File: src/rtl/i2c_target_regs.sv
// I2C target front end: oversampled SCL/SDA, START/STOP detection, address match and register write strobes.
// Define I2C_TARGET_READ_EN to add the read path (RDATA/RDATA_ACK); without it R/W=1 is NAKed.
module i2c_target_regs #(
    parameter logic [6:0] ADDR = 7'h70
) (
    input  logic       clk,
    input  logic       rst_n,
    input  logic       scl_in,
    input  logic       sda_in,
    output logic       sda_oe,
    output logic       wr_en,
    output logic [7:0] wr_addr,
    output logic [7:0] wr_data,
    output logic [7:0] rd_addr,
    input  logic [7:0] rd_data,
    output logic       busy
);
    typedef enum logic [3:0] {
        S_IDLE, S_ADDR, S_ADDR_ACK, S_SUB, S_SUB_ACK, S_WDATA, S_WDATA_ACK, S_IGNORE
`ifdef I2C_TARGET_READ_EN
        , S_RDATA, S_RDATA_ACK
`endif
    } state_t;

    state_t     state, state_n;
    logic [1:0] scl_sync, sda_sync;
    logic       scl_d, sda_d, scl, sda;
    logic       scl_rise, scl_fall, start, stop;
    logic [2:0] bit_cnt;
    logic [7:0] shift, sub_addr, byte_in;
    logic       last_bit, addr_ok, phase;
    logic       unused_bits;
`ifdef I2C_TARGET_READ_EN
    logic       rw;
`endif

    // Synchronizers reset to the idle-bus level so reset release creates no false START/STOP.
    always_ff @(posedge clk or negedge rst_n) begin
        if (!rst_n) begin
            scl_sync <= 2'b11;
            sda_sync <= 2'b11;
            scl_d    <= 1'b1;
            sda_d    <= 1'b1;
        end else begin
            scl_sync <= {scl_sync[0], scl_in};
            sda_sync <= {sda_sync[0], sda_in};
            scl_d    <= scl_sync[1];
            sda_d    <= sda_sync[1];
        end
    end

    assign scl      = scl_sync[1];
    assign sda      = sda_sync[1];
    assign scl_rise = scl & ~scl_d;
    assign scl_fall = ~scl & scl_d;
    assign start    = scl & scl_d & sda_d & ~sda;
    assign stop     = scl & scl_d & ~sda_d & sda;
    assign byte_in  = {shift[6:0], sda};
    assign last_bit = (bit_cnt == 3'd7);
    assign rd_addr  = sub_addr;
`ifdef I2C_TARGET_READ_EN
    assign addr_ok     = (byte_in[7:1] == ADDR);
    assign unused_bits = shift[7];
`else
    assign addr_ok     = (byte_in[7:1] == ADDR) && !byte_in[0];
    assign unused_bits = ^{shift[7], rd_data};
`endif

    always_ff @(posedge clk or negedge rst_n) begin
        if (!rst_n) state <= S_IDLE;
        else        state <= state_n;
    end

    // phase marks the second half of an ACK slot: set by the scl_fall that starts it.
    always_comb begin
        state_n = state;
        if (stop) begin
            state_n = S_IDLE;
        end else if (start) begin
            state_n = S_ADDR;
        end else begin
            case (state)
                S_ADDR:      if (scl_rise && last_bit) state_n = addr_ok ? S_ADDR_ACK : S_IGNORE;
`ifdef I2C_TARGET_READ_EN
                S_ADDR_ACK:  if (scl_fall && phase) state_n = rw ? S_RDATA : S_SUB;
`else
                S_ADDR_ACK:  if (scl_fall && phase) state_n = S_SUB;
`endif
                S_SUB:       if (scl_rise && last_bit) state_n = S_SUB_ACK;
                S_SUB_ACK:   if (scl_fall && phase) state_n = S_WDATA;
                S_WDATA:     if (scl_rise && last_bit) state_n = S_WDATA_ACK;
                S_WDATA_ACK: if (scl_fall && phase) state_n = S_WDATA;
`ifdef I2C_TARGET_READ_EN
                S_RDATA:     if (scl_rise && last_bit) state_n = S_RDATA_ACK;
                S_RDATA_ACK: begin
                    if (phase && scl_rise && sda) state_n = S_IGNORE;
                    else if (phase && scl_fall)   state_n = S_RDATA;
                end
`endif
                default: ;
            endcase
        end
    end

    always_ff @(posedge clk or negedge rst_n) begin
        if (!rst_n) begin
            sda_oe   <= 1'b0;
            wr_en    <= 1'b0;
            wr_addr  <= 8'h00;
            wr_data  <= 8'h00;
            busy     <= 1'b0;
            sub_addr <= 8'h00;
            shift    <= 8'h00;
            bit_cnt  <= 3'd0;
            phase    <= 1'b0;
`ifdef I2C_TARGET_READ_EN
            rw       <= 1'b0;
`endif
        end else begin
            wr_en <= 1'b0;
            if (start || stop) begin
                sda_oe  <= 1'b0;
                bit_cnt <= 3'd0;
                phase   <= 1'b0;
                if (stop) busy <= 1'b0;
            end else begin
                case (state)
                    S_ADDR, S_SUB, S_WDATA: if (scl_rise) begin
                        shift   <= byte_in;
                        bit_cnt <= bit_cnt + 3'd1;
                        if (last_bit) begin
                            if (state == S_ADDR && addr_ok) busy <= 1'b1;
`ifdef I2C_TARGET_READ_EN
                            if (state == S_ADDR) rw <= byte_in[0];
`endif
                            if (state == S_SUB) sub_addr <= byte_in;
                            if (state == S_WDATA) begin
                                wr_en    <= 1'b1;
                                wr_addr  <= sub_addr;
                                wr_data  <= byte_in;
                                sub_addr <= sub_addr + 8'd1;
                            end
                        end
                    end
                    S_ADDR_ACK, S_SUB_ACK, S_WDATA_ACK: if (scl_fall) begin
                        phase  <= ~phase;
                        sda_oe <= ~phase;
`ifdef I2C_TARGET_READ_EN
                        // The fall that ends a read-address ACK also presents the first data bit.
                        if (phase && state == S_ADDR_ACK && rw) begin
                            shift  <= rd_data;
                            sda_oe <= ~rd_data[7];
                        end
`endif
                    end
`ifdef I2C_TARGET_READ_EN
                    S_RDATA: begin
                        if (scl_fall) begin
                            shift  <= {shift[6:0], 1'b0};
                            sda_oe <= ~shift[6];
                        end
                        if (scl_rise) begin
                            bit_cnt <= bit_cnt + 3'd1;
                            if (last_bit) sub_addr <= sub_addr + 8'd1;
                        end
                    end
                    S_RDATA_ACK: begin
                        if (scl_fall) begin
                            phase <= ~phase;
                            if (phase) begin
                                shift  <= rd_data;
                                sda_oe <= ~rd_data[7];
                            end else begin
                                sda_oe <= 1'b0;
                            end
                        end else if (scl_rise && phase && sda) begin
                            phase <= 1'b0;
                        end
                    end
`endif
                    default: ;
                endcase
            end
        end
    end
endmodule

File: config.mk
export PLATFORM = ihp-sg13g2
export DESIGN_NAME = i2c_target_regs
export DESIGN_NICKNAME = d
export VERILOG_FILES = /design/src/rtl/i2c_target_regs.sv
export SDC_FILE = /design/constraint.sdc
export NUM_CORES = 1
export LEC_CHECK = 0
export CAP_MARGIN = 20
export CORE_MARGIN = 20
export CORE_UTILIZATION = 40
export CTS_CLUSTER_SIZE = 7
export DETAILED_ROUTE_END_ITERATION = 6
export DONT_BUFFER_PORTS = 1
export SETUP_SLACK_MARGIN = 0.05
export SYNTH_ARGS = -nofsm -noshare
export SYNTH_HDL_FRONTEND = slang
export SYNTH_SLANG_ARGS = --single-unit
File: constraint.sdc
create_clock -name clk -period 1.56 [get_ports clk]
set_clock_uncertainty 0.2 [all_clocks]
set_input_delay 0.312 -clock clk [delete_from_list [all_inputs] [get_ports clk]]
set_output_delay 0.312 -clock clk [all_outputs]
set_load 0.1 [all_outputs]
==> flow_summary_export.csv, run 1 <==
group,metric,value,unit
outcome,status,"finished, violations left",
outcome,violations,"hold timing",
synthesis,yosysSeqAreaShare,59.00,%
routing,drt_first_pass_iters,5,
pwr,swShare,22.13,%
pwr,p_int,0.002256,W
synthesis,synthesis.area,3819,sq um
cts,worstSkewPairLatency,0.23,ns
synthesis,synth_xor_area_share,2.280,%
sta,fin_tns_setup,0,ns
routing,routed_via_density,6.357,
floorplan,chipHeight,137.7,um
routing,drtIter0Drc,49,
global_routing,grt_pass1_wl,9.504,mm
synthesis,synth_nets,191,
sta,fmax,689.5,MHz
setup_path,crit_required,1.44,ns
synthesis,synth-compound-area-share,9.451,%
pwr,seqPwrFrac,66.4,%
placement,gp_congestion,0.5300,
routing,ant_nets,0,
routing,drc_errors,0,
synthesis,synth_warnings,1,
synthesis,ys_types,33,
pwr,peakVddDrop,3.659,mV
placement,placed_cells_incl_taps,191,
sta,period_share,92.97,%
global_routing,gr-total-overflow,0,
placement,pre_cts_ws,0.06113,ns
setup_path,critPathLaunch,"rst_n",
final_layout,antenna_cells,0,
floorplan,rows,25,
final_layout,nets,228,
pwr,clkPwrFrac,17.8,%
pwr,finalPower,0.002898,W
worst_hold_path,min_path_type,"register to register",
pwr,p_per_area,697.8,nW/um^2
sta,drv_slew,0,
cts,cts_max_level,3,
worst_hold_path,hold_start,"scl_sync[0]",
sta,hold_violations,1,
floorplan,io_pins,39,
synthesis,avgSynthCellArea,21.34,sq um
setup_path,worstPathMaxFanout,8,
cts,tritoncts,"done",
final_layout,final_core_util,45.10,%
sta,setup_violations,0,
cts,clock_sinks,46,
cts,cts_buffers,9,
placement,dp_hpwl,4.195,mm
pwr,p_leak,338.3,nW
routing,drt_wl_total,6.280,mm
global_routing,grt_max_degree,26,
cts,clkTransAtPathRegs,0.05,ns
placement,port_buffers,0,
run,drv_cap,0,
routing,post_drt_wl_per_cell,28.42,um
synthesis,synth-simple-area-share,12.97,%
floorplan,taps,0,
sta,fin_crit,1.450,ns
sta,drv_fanout,0,
sta,relSlewSlack,81.22,%
setup_path,cp_data_arrival_time,1.33,ns
global_routing,antenna_found_initial,0,
cts,ctsLongestPathBuffers,2,
global_routing,grt_use_total,4.548,%
pwr,combPwrFrac,15.7,%
final_layout,drive_gt1_share,12.67,%
setup_path,end_kind,"asynchronous set/reset pin",
sta,hold_ws,-0.001462,ns
synthesis,synth.area.mux_share,10.45,%
synthesis,synth_comb_area_leader,"simple AND/OR/NAND/NOR gates",
final_layout,area_delta_synth_final,8.741,%
pwr,switching_power,0.0006415,W
routing,vias,1405,
floorplan,start_util,41.48,%
floorplan,core-area,9208,sq um
sta,worst_slew_pin_slew,0.4708,ns
floorplan,die_x,137.7,um
synthesis,ys_seq_elements,46,
sta,rsz0062_at_grt,"no",
floorplan,dieArea,18970,sq um
setup_path,path_class,"input port to asynchronous set/reset pin",
setup_path,worstSetupStartpointType,"input port",
cts,cts_root_buffer,"buf_4",
final_layout,fin_cells,221,
setup_path,r2r-start,"scl_d",
synthesis,syn-instance-count,179,
global_routing,grt_pass1_vias,1402,
sta,fin_ws,0.1096,ns
==> layout make-up <==
cell class,count,area (sq um)
sequential,46,2259
multi-input combinational,116,1343
clock inverter,2,10.89
clock buffer,14,166.9
timing repair buffer,35,330.2
inverter,8,43.55
fill,532,5055
==> per-layer routing <==
metal / global-route usage, % / vias to the layer above / share of wire [%] / wire [um]
Metal5: 0 / - / 0.37 / 23
Metal4: 0 / 2 / 1.4 / 87
Metal3: 7.335 / 25 / 44 / 2765
Metal2: 11.33 / 627 / 54 / 3403
Metal1: - / 751 / - / -
==> cell usage in the layout, fill, tap and decap left out, types with 2 or more instances in the layout <==
cell / Yosys / final
dfrbpq_1: 46 / 43
buf_1: 1 / 26
mux2_1: 22 / 22
o21ai_1: 16 / 16
nor2_1: 12 / 12
inv_1: 8 / 10
a21oi_1: 10 / 10
buf_4: 1 / 9
buf_2: 2 / 8
nand2_1: 6 / 6
nand3_1: 6 / 6
a21o_1: 5 / 5
dlygate4sd3_1: 0 / 5
nand4_1: 4 / 4
and2_1: 4 / 4
xnor2_1: 4 / 4
nand2b_1: 3 / 3
nor3_1: 3 / 3
nor2b_1: 3 / 3
a22oi_1: 3 / 3
dfrbpq_2: 0 / 3
nor2b_2: 2 / 2
xor2_1: 2 / 2
a221oi_1: 2 / 2
==> synth_stat cells <==
cell type	n	area share [%]
nand2b_1	3	0.71
nor4_2	1	0.57
mux2_1	22	10
buf_1	1	0.19
inv_1	8	1.1
and4_1	1	0.38
nor3_1	3	0.71
nor2b_1	3	0.71
buf_8	4	2.5
a22oi_1	3	0.85
xnor2_1	4	1.5
a221oi_1	2	0.76
nor2b_2	2	0.67
o21ai_1	16	3.8
nand3_1	6	1.4
nand4_1	4	1.1
nand2_1	6	1.1
and3_2	1	0.33
buf_2	2	0.48
a21o_1	5	1.7
xor2_1	2	0.76
dfrbpq_1	46	59
and4_2	1	0.43
nand3b_1	1	0.33
nand2_2	1	0.29
buf_4	1	0.38
a21oi_1	10	2.4
nor4_1	1	0.29
and2_1	4	0.95
and3_1	1	0.33
nor2_2	1	0.29
nor2_1	12	2.3
buf_16	1	1.2
==> kinds of logic after synthesis <==
logic type      count (synthesis)
compound gates                 36
xor+xnor                        6
buf+inv                        17
flops                          46
mux                            22
simple gates                   52
==> metrics by stage <==
step | area, sq um | hold slack, ns
2_1_floorplan | 3825 | -0.01642
3_3_place_gp | 3810 | -0.01497
3_5_place_dp | 3810 | -0.01578
4_1_cts | 4101 | 0.0002090
5_1_grt | 4153 | 0.0001541
6_report | 4153 | -0.001462
==> path summary, 6_finish.rpt <==
| kind | end | slack [ns] | cells after the start |
|---|---|---|---|
| max in group clk | wr_addr[0] | 0.13 | 6 |
| worst min register to register | scl_sync[1] | -0.001 | 0 |
| worst max register to register | wr_addr[0] | 0.13 | 6 |
| min in group asynchronous | state[0] | 0.56 | 2 |
| worst min-delay path | scl_sync[1] | -0.001 | 0 |
| worst max-delay path | wr_addr[2] | 0.11 | 4 |
==> critical path, stage by stage <==
cell	delay (ns)
dlygate4sd3_1	0.36
buf_1	0.21
buf_1	0.24
buf_2	0.21
==> state kept, by name, indices dropped and copies added (netlist names) <==
name,cells
sda_d,1
scl_d,1
shift,7
wr_data,8
bit_cnt,3
phase,1
rd_addr,8
state,3
wr_en,1
sda_sync,2
scl_sync,2
wr_addr,8
busy,1
==> timing repair <==
action,CTS,global route
resized for setup,0,1
endpoints found under the hold margin,28,0
setup buffers,2,0
setup endpoints to repair,1,8
pin swaps,1,0
hold buffers,5,0
==> power groups by stage <==
stage,clock [W],combinational [W],sequential (W)
CTS,0.000530,0.000450,0.00193
detailed placement,0,0.000425,0.00195
global route,0.000565,0.000500,0.00194
global placement,0,0.000414,0.00195
floorplan,0,0.000342,0.00195
finish,0.000517,0.000456,0.00192
No activity file was read; power rests on OpenSTA's default activity.
==> inputs of run 2 (changes only) <==
==> constraint.sdc (replaced) <==
create_clock -name clk -period 1.56 [get_ports clk]
set_clock_uncertainty 0.2 [all_clocks]
set_input_delay 0.156 -clock clk [delete_from_list [all_inputs] [get_ports clk]]
set_output_delay 0.156 -clock clk [all_outputs]
set_load 0.1 [all_outputs]
==> flow_summary_export.csv, run 2 (same netlist as run 1, synthesis figures left out) <==
group,metric,value,unit
pwr,p_per_area,684.7,nW/um^2
placement,port_buffers,0,
global_routing,grt_use_total,4.511,%
setup_path,worstPathCellList,"nor2b_2, nand4_1, nor2_2, buf_1, mux2_1",
floorplan,io_pins,39,
sta,relSlewSlack,81.10,%
placement,placed_cells_incl_taps,209,
floorplan,rows,25,
cts,ctsLongestPathBuffers,2,
final_layout,antenna_cells,0,
placement,pre_cts_ws,0.1125,ns
routing,drt_wl_total,6.066,mm
sta,hold_ws,-0.00006098,ns
sta,period_share,91.64,%
worst_hold_path,min_path_type,"register to register",
floorplan,die_x,137.7,um
cts,postCtsSetupBuffers,0,
floorplan,dieArea,18970,sq um
run,drv_cap,0,
pwr,p_leak,329.0,nW
setup_path,path_class,"register to register",
final_layout,final_core_util,45.85,%
pwr,finalPower,0.002891,W
cts,cts_buffers,9,
sta,fin_crit,1.430,ns
setup_path,worstSetupStartpointType,"register",
routing,drc_errors,0,
setup_path,slowest_stage,"dfrbpq_1",
global_routing,grt_pass1_wl,9.532,mm
global_routing,gr-total-overflow,0,
setup_path,cp_data_arrival_time,1.34,ns
routing,routed_via_density,6.278,
final_layout,final_cell_mix,"dfrbpq_1 (43), buf_1 (41), mux2_1 (22)",
sta,hold_violations,1,
setup_path,r2r-start,"scl_d",
final_layout,area_delta_synth_final,10.55,%
global_routing,grt_pass1_vias,1496,
sta,rsz0062_at_grt,"no",
setup_path,max_stage_delay,0.22,ns
cts,clock_sinks,46,
final_layout,drive_gt1_share,10.00,%
setup_path,worstPathMaxFanout,5,
cts,worstSkewPairLatency,0.23,ns
global_routing,grt_max_degree,47,
sta,fin_ws,0.1304,ns
sta,fin_tns_setup,0,ns
outcome,violations,"hold timing, fanout limit",
sta,setup_violations,0,
routing,vias,1444,
cts,cts_max_level,3,
setup_path,critPathLaunch,"scl_d",
sta,fmax,699.5,MHz
setup_path,crit_required,1.47,ns
sta,drv_fanout,1,
setup_path,end_kind,"register",
floorplan,start_util,41.48,%
pwr,peakVddDrop,5.691,mV
global_routing,antenna_found_initial,0,
cts,clkTransAtPathRegs,0.05,ns
outcome,status,"finished, violations left",
placement,dp_hpwl,4.169,mm
sta,drv_slew,0,
cts,tritoncts,"done",
worst_hold_path,hold_start,"scl_sync[0]",
sta,worst_slew_pin_slew,0.4740,ns
routing,post_drt_wl_per_cell,26.37,um
routing,ant_nets,0,
final_layout,final_common_cell,"dfrbpq_1",
final_layout,fin_cells,230,
placement,gp_congestion,0.5360,
floorplan,core-area,9208,sq um
final_layout,nets,237,
floorplan,taps,0,
routing,drt_first_pass_iters,4,
floorplan,chipHeight,137.7,um
cts,cts_root_buffer,"buf_4",
routing,drtIter0Drc,69,
==> run 2: changes by cell type in the layout (fill, tap and decap cells not counted), sizes merged <==
cell / delta
buf: +10
dlygate4sd3: -1
==> run 2: per-layer routing <==
metal | vias up | global-route usage (%) | routed length, um
Metal1 | 759 | - | -
Metal2 | 673 | 11.06 | 3233
Metal3 | 12 | 7.409 | 2775
Metal4 | 0 | 0 | 57
Metal5 | - | 0 | 0
==> run 2: final timing paths <==
path	to	slack (ns)	depth (start not counted)
min in group asynchronous	sda_sync[0]	0.39	2
worst min-delay path	scl_sync[1]	-0.00006	0
worst min register to register	scl_sync[1]	-0.00006	0
max in group asynchronous	wr_en	0.73	2
worst max-delay path	wr_addr[1]	0.13	5
worst max register to register	wr_addr[1]	0.13	5
==> run 2: where the power goes <==
group	switching (W)	internal (W)
sequential	0.000127	0.00180
clock	0.000261	0.000252
combinational	0.000247	0.000205
total	0.000635	0.00226
==> run 2: layout make-up <==
class / count / area, sq um
clock buffers: 14 / 166.9
clock inverters: 2 / 10.89
fillers: 551 / 4986
inverters: 8 / 43.55
multi-input cells: 116 / 1343
flip-flops and latches: 46 / 2259
repair buffers: 44 / 399.2
==> run 2: timing repair <==
item	in CTS	in global routing
gates resized for setup	0	1
endpoints found under the hold margin	49	46
setup endpoints to repair	0	6
hold buffers	3	2
==> run 2: worst max-delay path: cells and delay by family, from the launching register on <==
family	cells	cell delay, ns
mux	1	0.18
flops	1	0.22
buf+inv	1	0.18
simple gates	3	0.53
==> run 2: through the flow <==
step                hold WS, ns  area, sq um
finish              -0.00006098         4222
global route           0.002457         4222
CTS                     -0.1819         4159
detailed placement     -0.01578         3932
global placement       -0.01530         3932
floorplan              -0.01642         3825
==> inputs of run 3 (changes only) <==
--- a/config.mk
+++ b/config.mk
@@ -6,7 +6,7 @@
 export NUM_CORES = 1
 export LEC_CHECK = 0
 export CAP_MARGIN = 20
-export CORE_MARGIN = 20
+export CORE_ASPECT_RATIO = 2
 export CORE_UTILIZATION = 40
 export CTS_CLUSTER_SIZE = 7
 export DETAILED_ROUTE_END_ITERATION = 6
==> flow_summary_export.csv, run 3 (same netlist as run 1, synthesis figures left out) <==
group,metric,value,unit
outcome,status,"finished, violations left",
outcome,violations,"hold timing, fanout limit",
pwr,peakVddDrop,3.372,mV
routing,drt_first_pass_iters,4,
placement,placed_cells_incl_taps,206,
setup_path,critPathLaunch,"scl_d",
setup_path,r2r_setup_slack,0.15,ns
final_layout,area_delta_synth_final,11.21,%
sta,setup_violations,0,
routing,drtIter0Drc,92,
cts,worstSkewPairLatency,0.23,ns
placement,gp_congestion,0.4496,
floorplan,start_util,40.89,%
cts,clkTransAtPathRegs,0.05,ns
placement,placed_area,3930,sq um
routing,ant_nets,0,
sta,fin_tns_setup,0,ns
cts,clock_sinks,46,
cts,ctsLongestPathBuffers,2,
worst_hold_path,min_path_type,"register to register",
final_layout,antenna_cells,0,
routing,vias,1439,
sta,relSlewSlack,81.08,%
sta,period_share,90.43,%
pwr,finalPower,0.002900,W
pwr,p_per_area,682.7,nW/um^2
cts,cts-resized-gates,0,
cts,cts_max_level,3,
global_routing,gr-total-overflow,0,
sta,drv_slew,0,
cts,cts_root_buffer,"buf_4",
global_routing,grt_pass1_wl,9.460,mm
global_routing,antenna_found_initial,0,
global_routing,grt_max_degree,47,
routing,post_drt_wl_per_cell,26.79,um
cts,cts_buffers,9,
routing,wl_metal3,2.195,mm
routing,drt_wl_total,6.216,mm
routing,metal2_length,3.886,mm
sta,hold_violations,2,
floorplan,rows,36,
final_layout,nets,239,
setup_path,r2r-start,"scl_d",
pwr,p_leak,338.9,nW
sta,hold_ws,-0.0009352,ns
setup_path,end_kind,"register",
final_layout,final_area,4248,sq um
final_layout,final_common_cell,"dfrbpq_1",
routing,wl_metal4,132,um
floorplan,die_x,104.1,um
setup_path,cp_data_arrival_time,1.32,ns
final_layout,fin_cells,232,
cts,tritoncts,"done",
placement,port_buffers,0,
setup_path,path_class,"register to register",
global_routing,grt_pass1_vias,1371,
final_layout,drive_gt1_share,11.21,%
setup_path,worstSetupStartpointType,"register",
sta,worst_slew_pin_slew,0.4744,ns
routing,drc_errors,0,
sta,fmax,708.9,MHz
final_layout,final_cell_mix,"dfrbpq_1 (43), buf_1 (41), mux2_1 (22)",
sta,fin_crit,1.411,ns
sta,drv_fanout,1,
floorplan,dieArea,18030,sq um
final_layout,n_fill_cell,558,
setup_path,worstPathMaxFanout,8,
worst_hold_path,hold_start,"scl_sync[0]",
setup_path,crit_required,1.47,ns
routing,routed_via_density,6.203,
floorplan,chipHeight,173.2,um
floorplan,core-area,9341,sq um
placement,dp_hpwl,4.473,mm
global_routing,grt_use_total,5.000,%
run,drv_cap,0,
floorplan,io_pins,39,
floorplan,taps,0,
sta,rsz0062_at_grt,"no",
run 3: cell types whose count changed in the layout (fill, tap and decap cells not counted), sizes merged:
cell         previous run  this run
dlygate4sd3             4         3
buf                    54        57
run 3: path summary, 6_finish.rpt:
kind | endpoint | depth (start not counted)
worst max-delay path | wr_addr[0] | 6
worst min-delay path | scl_sync[1] | 0
worst max register to register | wr_addr[0] | 6
worst min register to register | scl_sync[1] | 0
max in group asynchronous | wr_addr[5] | 2
min in group asynchronous | sda_sync[0] | 2
run 3: layout make-up:
class                           count  area (sq um)  share of cell area [%]
Clock buffer                       14         166.9                   3.930
Clock inverter                      2         10.89                  0.2563
Inverter                            8         43.55                   1.025
Multi-Input combinational cell    116          1343                   31.61
Sequential cell                    46          2259                   53.18
Timing Repair Buffer               46         424.6                   9.996
run 3: timing repair:
action | CTS | global route
endpoints found under the hold margin | 48 | 46
endpoints found under the setup margin | 0 | 12
setup buffers | 0 | 6
hold buffers | 2 | 2
run 3: metal layers:
| layer | vias to the layer above | share of wire, % | GRT usage (%) |
|---|---|---|---|
| Metal5 | - | 0.032 | 0 |
| Metal4 | 2 | 2.1 | 0 |
| Metal3 | 26 | 35 | 5.819 |
| Metal2 | 637 | 63 | 15.31 |
| Metal1 | 774 | - | - |
run 3: stage by stage:
stage | worst slack, ns | utilization, %
after floorplan | 0.1665 | -
after global placement | 0.1023 | 42.07
after detailed placement | 0.09792 | 42.07
after CTS | 0.07386 | 44.33
after global routing | 0.05283 | 45.47
final | 0.1493 | 45.47
run 3: report_power, final:
part | switching [W] | internal [W]
logic | 0.000252 | 0.000203
clock network | 0.000259 | 0.000252
registers | 0.000134 | 0.00180
run 3: worst max-delay path, cell delays in order (launching register included):
cell and delay (ns):
dfrbpq_1 0.23, nor2b_2 0.15, nand4_1 0.21, nor2_2 0.11, buf_2 0.13, buf_8 0.10
mux2_1 0.15
